File: src/rtl/mapper_registers.sv
// Write side and 16x16 register file of the card's memory mapper, plus the bank map lookup.
// Define MAPPER_READBACK_EN to let the host read the registers back over the 8-bit data lanes.
module mapper_registers #(
    parameter logic [15:0] REG_BASE = 16'h4000
) (
    input  logic        clk,
    input  logic        reset,
    input  logic        i_cycle_begin,
    input  logic [15:0] i_address,
    input  logic        memen,
    input  logic        dbin,
    input  logic        we,
    input  logic        a15,
    input  logic [7:0]  i_data_bus,
    output logic [7:0]  o_data_bus,
    output logic        o_data_oe,
    input  logic        i_regs_en,
    input  logic        i_map_en,
    input  logic [3:0]  bank_sel,
    output logic [6:0]  bank_address,
    output logic        bank_mapped,
    output logic        bank_readonly
);

    typedef enum logic [1:0] {
        IDLE,
        READ,
        WR_LO,
        WR_HI
    } state_t;

    state_t state, state_next;

    // Each entry keeps only the stored bits: {mapped, readonly, page[6:0]}.
    logic [8:0]  regs [16];
    logic [3:0]  idx;
    logic [7:0]  lo;

    logic        memen_meta, memen_sync;
    logic        we_meta, we_sync, we_prev;
    logic        we_fall;
    logic        hit;
    logic        commit;
    logic        stage_lo;
    logic        latch_idx;
    logic [15:0] commit_word;
    logic [15:0] cur_word;
    logic        unused_addr_bit;

    assign unused_addr_bit = i_address[0];

    always_ff @(posedge clk or posedge reset) begin
        if (reset) begin
            memen_meta <= 1'b1;
            memen_sync <= 1'b1;
            we_meta    <= 1'b1;
            we_sync    <= 1'b1;
            we_prev    <= 1'b1;
        end else begin
            memen_meta <= memen;
            memen_sync <= memen_meta;
            we_meta    <= we;
            we_sync    <= we_meta;
            we_prev    <= we_sync;
        end
    end

    assign we_fall  = ~we_sync & we_prev;
    assign hit      = i_cycle_begin & ~memen & i_regs_en
                      & (i_address[15:5] == REG_BASE[15:5]);
    assign cur_word = {regs[idx][8:7], 7'b0000000, regs[idx][6:0]};

    always_ff @(posedge clk or posedge reset) begin
        if (reset) begin
            state <= IDLE;
        end else begin
            state <= state_next;
        end
    end

    // A rising synchronized memen always wins over a same-cycle byte strobe.
    always_comb begin
        state_next  = state;
        commit      = 1'b0;
        commit_word = 16'h0000;
        stage_lo    = 1'b0;
        latch_idx   = 1'b0;
        case (state)
            IDLE: begin
                if (hit) begin
                    latch_idx = 1'b1;
                    if (dbin) begin
`ifdef MAPPER_READBACK_EN
                        state_next = READ;
`else
                        state_next = IDLE;
`endif
                    end else begin
                        state_next = WR_LO;
                    end
                end
            end
            READ: begin
                if (memen_sync) begin
                    state_next = IDLE;
                end
            end
            WR_LO: begin
                if (memen_sync) begin
                    state_next = IDLE;
                end else if (we_fall) begin
                    if (a15) begin
                        stage_lo   = 1'b1;
                        state_next = WR_HI;
                    end else begin
                        commit      = 1'b1;
                        commit_word = {i_data_bus, cur_word[7:0]};
                        state_next  = IDLE;
                    end
                end
            end
            WR_HI: begin
                if (memen_sync) begin
                    state_next = IDLE;
                end else if (we_fall && !a15) begin
                    commit      = 1'b1;
                    commit_word = {i_data_bus, lo};
                    state_next  = IDLE;
                end
            end
            default: state_next = IDLE;
        endcase
    end

    always_ff @(posedge clk or posedge reset) begin
        if (reset) begin
            idx <= 4'd0;
            lo  <= 8'h00;
        end else begin
            if (latch_idx) begin
                idx <= i_address[4:1];
            end
            if (stage_lo) begin
                lo <= i_data_bus;
            end
        end
    end

    always_ff @(posedge clk or posedge reset) begin
        if (reset) begin
            for (int n = 0; n < 16; n++) begin
                regs[n] <= 9'd0;
            end
        end else if (commit) begin
            regs[idx] <= {commit_word[15:14], commit_word[6:0]};
        end
    end

`ifdef MAPPER_READBACK_EN
    // Read data follows raw a15 so the host sees the byte it selects with no clock delay.
    always_comb begin
        o_data_bus = 8'h00;
        o_data_oe  = 1'b0;
        if (state == READ) begin
            o_data_bus = a15 ? cur_word[7:0] : cur_word[15:8];
            o_data_oe  = dbin & ~memen;
        end
    end
`else
    assign o_data_bus = 8'h00;
    assign o_data_oe  = 1'b0;
`endif

    // Transparent mode maps the 32K expansion banks 2, 3 and A-F one-to-one.
    always_comb begin
        bank_mapped   = 1'b0;
        bank_readonly = 1'b0;
        bank_address  = 7'd0;
        if (i_map_en) begin
            bank_mapped   = regs[bank_sel][8];
            bank_readonly = regs[bank_sel][7];
            bank_address  = regs[bank_sel][6:0];
        end else begin
            bank_address = {3'b000, bank_sel};
            bank_mapped  = (bank_sel == 4'd2) || (bank_sel == 4'd3) || (bank_sel >= 4'hA);
        end
    end

endmodule
File: config.mk
export PLATFORM = asap7
export DESIGN_NAME = mapper_registers
export DESIGN_NICKNAME = d
export VERILOG_FILES = /design/src/rtl/mapper_registers.sv
export SDC_FILE = /design/constraint.sdc
export NUM_CORES = 1
export LEC_CHECK = 0
export ABC_AREA = 1
export BUFFER_PORTS_ARGS = -buffer_cell BUFx2_ASAP7_75t_R
export CAP_MARGIN = 20
export CORE_MARGIN = 1.5
export CORE_UTILIZATION = 30
export CORNER = BC
export DETAILED_ROUTE_END_ITERATION = 10
export SETUP_SLACK_MARGIN = 50.0
export SYNTH_ARGS = -nofsm -noshare
export SYNTH_HDL_FRONTEND = slang
export SYNTH_SLANG_ARGS = --single-unit
File: constraint.sdc
# times in ps, capacitances in fF
create_clock -name clk -period 1460 [get_ports clk]
set_input_delay 365 -clock clk [delete_from_list [all_inputs] [get_ports clk]]
set_output_delay 365 -clock clk [all_outputs]
set_load 2 [all_outputs]
==> results.sh, run 1 <==
export IMPL_endpoint_kind="primary output"
export IMPL_drv_cap=0
export IMPL_post_cts_setup_buffer_count=0
export IMPL_slowest_delay_ps=63
export IMPL_hold_viol_final=0
export IMPL_layout_commonest_cell="AOI21x1"
export IMPL_die_x_um=25.5
export IMPL_grt_setup_unrepaired="no"
export IMPL_vias=10812
export IMPL_skew_ps=5.87
export IMPL_worst_path_max_delay_cell="INVx2"
export IMPL_htree_levels=4
export IMPL_final_cells=1466
export IMPL_arrival_ps=641
export IMPL_leakage_nw=101
export IMPL_worstHoldPathCells=1
export IMPL_r2r_setup_slack_ps=1034
export IMPL_track_usage=0.0727
export IMPL_via_per_inst=7.38
export IMPL_gr_total_overflow=0
export IMPL_initial_core_util=0.306
export IMPL_drive_gt1_frac=0.208
export IMPL_r2r_cells=8
export IMPL_ctsHoldBuffers=0
export IMPL_drc=0
export IMPL_min_path_type="reg -> reg"
export IMPL_clkLatencyLatePin_ps=62
export IMPL_timing_rr_start="idx[0]"
export IMPL_fmax_ghz=0.994
export IMPL_drtAntennaViolNets=0
export IMPL_drt_initial_drc_count=197
export IMPL_core_um2=497
export IMPL_hold_slack_ps=31.3
export IMPL_layout_setup_ws_ps=454
export IMPL_grt_max_degree=102
export IMPL_antenna_cells=0
export IMPL_die_area_um2=652
export IMPL_clockBufferDepth=2
export IMPL_ir_drop_mv=0.943
export IMPL_period_share=0.689
export IMPL_die_h_um=25.5
export IMPL_final_nets=1327
export IMPL_post_cts_resized=0
export IMPL_tritoncts="built"
export IMPL_syn_inst=1117
export IMPL_r2r_end="regs[93]"
export IMPL_routed_wl_um=3890
export IMPL_grt_pass1_wl_um=5760
export IMPL_avgSynthCellArea_um2=0.136
export IMPL_io_pins=55
export IMPL_cts_sinks=162
export IMPL_ys_seq_area_frac=0.403
export IMPL_place_ws_ps=465
export IMPL_p_per_area_mw_per_mm2=2690
export IMPL_ys_types=38
export IMPL_path_max_fanout=39
export IMPL_gp_congestion=0.590
export IMPL_path_cells="BUFx2, INVx2, BUFx3, AO21x1, AO21x1, AOI21x1, NOR3x1, AOI21x1, BUFx2"
export IMPL_slew_headroom=0.208
export IMPL_n_fill_cell=2329
export IMPL_routedWlPerCell_um=2.65
export IMPL_dp_hpwl_um=2580
export IMPL_power_w=0.000456
export IMPL_path_class="in -> out"
export IMPL_rows=82
export IMPL_ys_ff_latch=162
export IMPL_hp_start="we_meta"
export IMPL_fin_crit_ps=1006
export IMPL_final_cell_mix="AOI21x1 (179), NOR2x1 (163), AO21x1 (163)"
export IMPL_ys_warn_count=1
export IMPL_syn_area_um2=152
export IMPL_syn2layout_area_growth_pct=11.3
export IMPL_worstMarginPinSlew_ps=254
export IMPL_critical_path_required_ps=1095
export IMPL_cts_buffers=17
export IMPL_finalSetupViolCount=0
export IMPL_drv_slew=0
export IMPL_place_port_buffers=44
export IMPL_clk_pin_slew_ps=12
export IMPL_drt_pass1_iter_count=4
export IMPL_dp_cells=1435
export IMPL_hold_path_end="we_sync"
export IMPL_start_kind="primary input"
export IMPL_tns_ps=0
export IMPL_root_buffer="BUFx8"
export IMPL_grt_pass1_vias=9633
export IMPL_status="completed"
## state kept, by name, summed over array words and instances (netlist names)
| signal | flops |
|---|---|
| lo | 7 |
| idx | 4 |
| memen_sync | 1 |
| we_meta | 1 |
| regs | 144 |
| we_sync | 1 |
| state | 2 |
| we_prev | 1 |
| memen_meta | 1 |
## area by class of cell
cell class / instances / area (µm²) / share of cell area
Clock inverter: 6 / 0.496 / 0.00292
Sequential cell: 162 / 61.4 / 0.362
Tie cell: 171 / 7.48 / 0.0441
Clock buffer: 25 / 6.78 / 0.0400
Tap cell: 164 / 4.78 / 0.0282
Inverter: 67 / 3.46 / 0.0204
Multi-Input combinational cell: 813 / 79.7 / 0.470
Timing Repair Buffer: 58 / 5.39 / 0.0318
## critical path: cells and delay by family
family                 cells  cell delay [ps]
AOI/OAI and AO/OA          4               67
and+or+nand+nor            1               16
buffers and inverters      4              160
## logic make-up after synthesis
logic type	Yosys count	share of synthesized area
buffers and inverters	140	0.0726
DFF	162	0.403
and+or+nand+nor	380	0.223
AOI/OAI and AO/OA	433	0.300
other	2	0.000574
## through the flow
step            util  area (µm²)
2_1_floorplan      -         160
3_3_place_gp   0.323         161
3_5_place_dp   0.326         162
4_1_cts        0.341         170
5_1_grt        0.341         170
6_report       0.341         170
## where the power goes
part / total [W] / switching (W) / internal (W)
Sequential: 0.000167 / 0.00000910 / 0.000158
Clock: 0.000208 / 0.0000743 / 0.000133
Combinational: 0.0000819 / 0.0000489 / 0.0000330
## synthesized netlist by cell type (all sizes together)
cell	n	area share
NAND3	2	0.0021
OAI21	62	0.047
AND3	8	0.0047
OR4	1	0.00067
NOR3	2	0.0021
AOI221	1	0.0013
TIEHI	1	0.00029
AOI21	179	0.14
BUF	73	0.050
AO221	1	0.00096
AO21	163	0.094
NAND2	69	0.041
AND4	1	0.00067
OA21	18	0.012
AO32	2	0.0015
NOR2	165	0.096
OA211	1	0.00077
AO22	3	0.0026
DFFASRHQN	162	0.40
AOI22	1	0.00096
AND2	124	0.072
TIELO	1	0.00029
OAI22	2	0.0019
INV	67	0.023
OR2	8	0.0046
## layer usage
metal  part of all wire  track usage  wire (µm)
M3                 0.49        0.146       1910
M2                 0.40        0.174       1550
M5                0.028       0.0185        107
M7                    0            0          0
M4                0.082       0.0143        318
M6                    0            0          0
## how the worst max path moves through the flow
| stage | startpoint | endpoint | slack [ps] | cells past startpoint |
|---|---|---|---|---|
| floorplan | bank_sel[0] | bank_mapped | 587 | 8 |
| global placement | bank_sel[0] | bank_mapped | 468 | 9 |
| detailed placement | bank_sel[0] | bank_address[0] | 465 | 9 |
| CTS | bank_sel[0] | bank_address[0] | 465 | 9 |
| global route | bank_sel[0] | bank_address[0] | 448 | 9 |
| finish | bank_sel[0] | bank_address[0] | 454 | 9 |
Note: power is estimated with default switching activity, not from simulation.
==> inputs of run 2 (changes only) <==
==> constraint.sdc (replaced) <==
# times in ps, capacitances in fF
create_clock -name clk -period 880 [get_ports clk]
set_input_delay 220 -clock clk [delete_from_list [all_inputs] [get_ports clk]]
set_output_delay 220 -clock clk [all_outputs]
set_load 2 [all_outputs]
==> run 2 against run 1 <==
Global-route usage about the same. Sequential power increased by 65%. Sequential share of layout area decreased by 0.078 points. Total power increased by 63%. Non-clock buffer count unchanged. Largest cell class unchanged.
==> results.sh, run 2 (same netlist as run 1, synthesis figures left out) <==
export IMPL_hold_viol_final=0
export IMPL_arrival_ps=497
export IMPL_reg_top3="regs (144), lo (7), idx (4)"
export IMPL_path_class="in -> out"
export IMPL_layout_commonest_cell="AOI21x1"
export IMPL_fin_util=0.342
export IMPL_p_per_area_mw_per_mm2=4380
export IMPL_root_buffer="BUFx8"
export IMPL_r2r_cells=8
export IMPL_largest_register_ffs=144
export IMPL_skew_ps=6.30
export IMPL_worstHoldPathCells=1
export IMPL_path_cells="BUFx2, INVx2, AO21x1, AO21x1, AO21x1, AO21x1, NAND2x1, BUFx2"
export IMPL_fin_crit_ps=717
export IMPL_slowest_delay_ps=91
export IMPL_post_cts_resized=0
export IMPL_status="completed"
export IMPL_min_path_type="reg -> reg"
export IMPL_antenna_cells=0
export IMPL_htree_levels=4
export IMPL_via_per_inst=7.40
export IMPL_routed_wl_um=3860
export IMPL_n_fill_cell=2346
export IMPL_drive_gt1_frac=0.209
export IMPL_gp_congestion=0.581
export IMPL_top_register="regs"
export IMPL_leakage_nw=101
export IMPL_clockBufferDepth=2
export IMPL_final_nets=1327
export IMPL_path_max_fanout=68
export IMPL_drt_initial_drc_count=232
export IMPL_cts_buffers=17
export IMPL_die_x_um=25.5
export IMPL_post_cts_setup_buffer_count=0
export IMPL_path_common_cell="AO21x1"
export IMPL_drtAntennaViolNets=0
export IMPL_critical_path_required_ps=660
export IMPL_syn2layout_area_growth_pct=11.6
export IMPL_grt_max_degree=99
export IMPL_finalSetupViolCount=0
export IMPL_dr_wl_m3_um=1870
export IMPL_period_share=0.815
export IMPL_fmax_ghz=1.39
export IMPL_rows=82
export IMPL_cts_sinks=162
export IMPL_initial_core_util=0.306
export IMPL_place_port_buffers=44
export IMPL_grt_setup_unrepaired="no"
export IMPL_grt_pass1_vias=9628
export IMPL_clk_pin_slew_ps=12
export IMPL_drt_pass1_iter_count=4
export IMPL_ctsHoldBuffers=0
export IMPL_die_area_um2=652
export IMPL_drc=0
export IMPL_die_h_um=25.5
export IMPL_routedWlPerCell_um=2.63
export IMPL_worst_path_max_delay_cell="INVx2"
export IMPL_tritoncts="built"
export IMPL_gr_total_overflow=0
export IMPL_track_usage=0.0723
export IMPL_core_um2=497
export IMPL_dp_hpwl_um=2540
export IMPL_dr_wl_m4_um=364
export IMPL_wl_m2_um=1540
export IMPL_drv_cap=0
export IMPL_start_kind="primary input"
export IMPL_slew_headroom=0.184
export IMPL_ir_drop_mv=1.91
export IMPL_grt_pass1_wl_um=5740
export IMPL_tns_ps=0
export IMPL_final_cell_mix="AOI21x1 (179), NOR2x1 (163), AO21x1 (163)"
export IMPL_endpoint_kind="primary output"
export IMPL_vias=10853
export IMPL_drv_slew=0
export IMPL_clkLatencyLatePin_ps=62
export IMPL_worstMarginPinSlew_ps=261
export IMPL_io_pins=55
## run 2: changes by cell type in the layout (fill, tap and decap cells not counted)
| cell | previous run | this run |
|---|---|---|
| BUFx16f | 16 | 17 |
| INVx5 | 0 | 4 |
| BUFx2 | 45 | 44 |
| INVx3 | 8 | 10 |
| INVx4 | 4 | 3 |
| BUFx12 | 8 | 5 |
| BUFx8 | 5 | 2 |
| BUFx3 | 6 | 5 |
| BUFx10 | 1 | 0 |
| CKINVDCx5p33 | 0 | 2 |
| BUFx12f | 0 | 2 |
## run 2: layer usage
layer | part of all wire | vias up | global-route usage
M1 | - | 3859 | -
M2 | 0.40 | 6266 | 0.176
M3 | 0.48 | 665 | 0.143
M4 | 0.094 | 63 | 0.0181
M5 | 0.024 | 0 | 0.0161
M6 | 0 | 0 | 0
M7 | 0 | - | 0
## run 2: worst max-delay path, delay by kind of cell
family	cells	cell delay, ps
and+or+nand+nor	1	12
AOI/OAI and AO/OA	4	96
buffers and inverters	3	143
## run 2: area by class of cell
type	instances	area (µm²)	area share
clock buffers	19	5.72	0.0336
clock inverters	13	1.60	0.00944
inverters	67	3.46	0.0203
multi-input cells	813	79.7	0.469
flip-flops and latches	162	61.4	0.361
well taps	164	4.78	0.0281
tie cells	171	7.48	0.0440
repair buffers	58	5.72	0.0336
## run 2: final timing paths
path | start | endpoint | slack (ps)
max | bank_sel[0] | bank_address[6] | 163
min | we_meta | we_sync | 31
max reg2reg | idx[0] | regs[92] | 517
min reg2reg | we_meta | we_sync | 31
max in group asynchronous | reset | regs[0] | 587
min in group asynchronous | reset | regs[88] | 167
## run 2: where the power goes
part	internal (W)	leakage, nW	switching (W)
combinational	0.0000551	74.1	0.0000815
sequential	0.000261	20.7	0.0000152
clock	0.000196	6.66	0.000135
## run 2: through the flow
step / cell area [µm²] / hold WS, ps / std cells / total power [W] / setup slack [ps]
finish: 170 / 31.2 / 1467 / 0.000744 / 163
global route: 170 / 31.4 / 1467 / 0.000765 / 155
CTS: 170 / 31.5 / 1466 / 0.000748 / 169
detailed placement: 162 / 31.3 / 1434 / 0.000418 / 171
global placement: 161 / 31.2 / 1428 / 0.000415 / 169
floorplan: 160 / 30.8 / 1286 / 0.000401 / 235
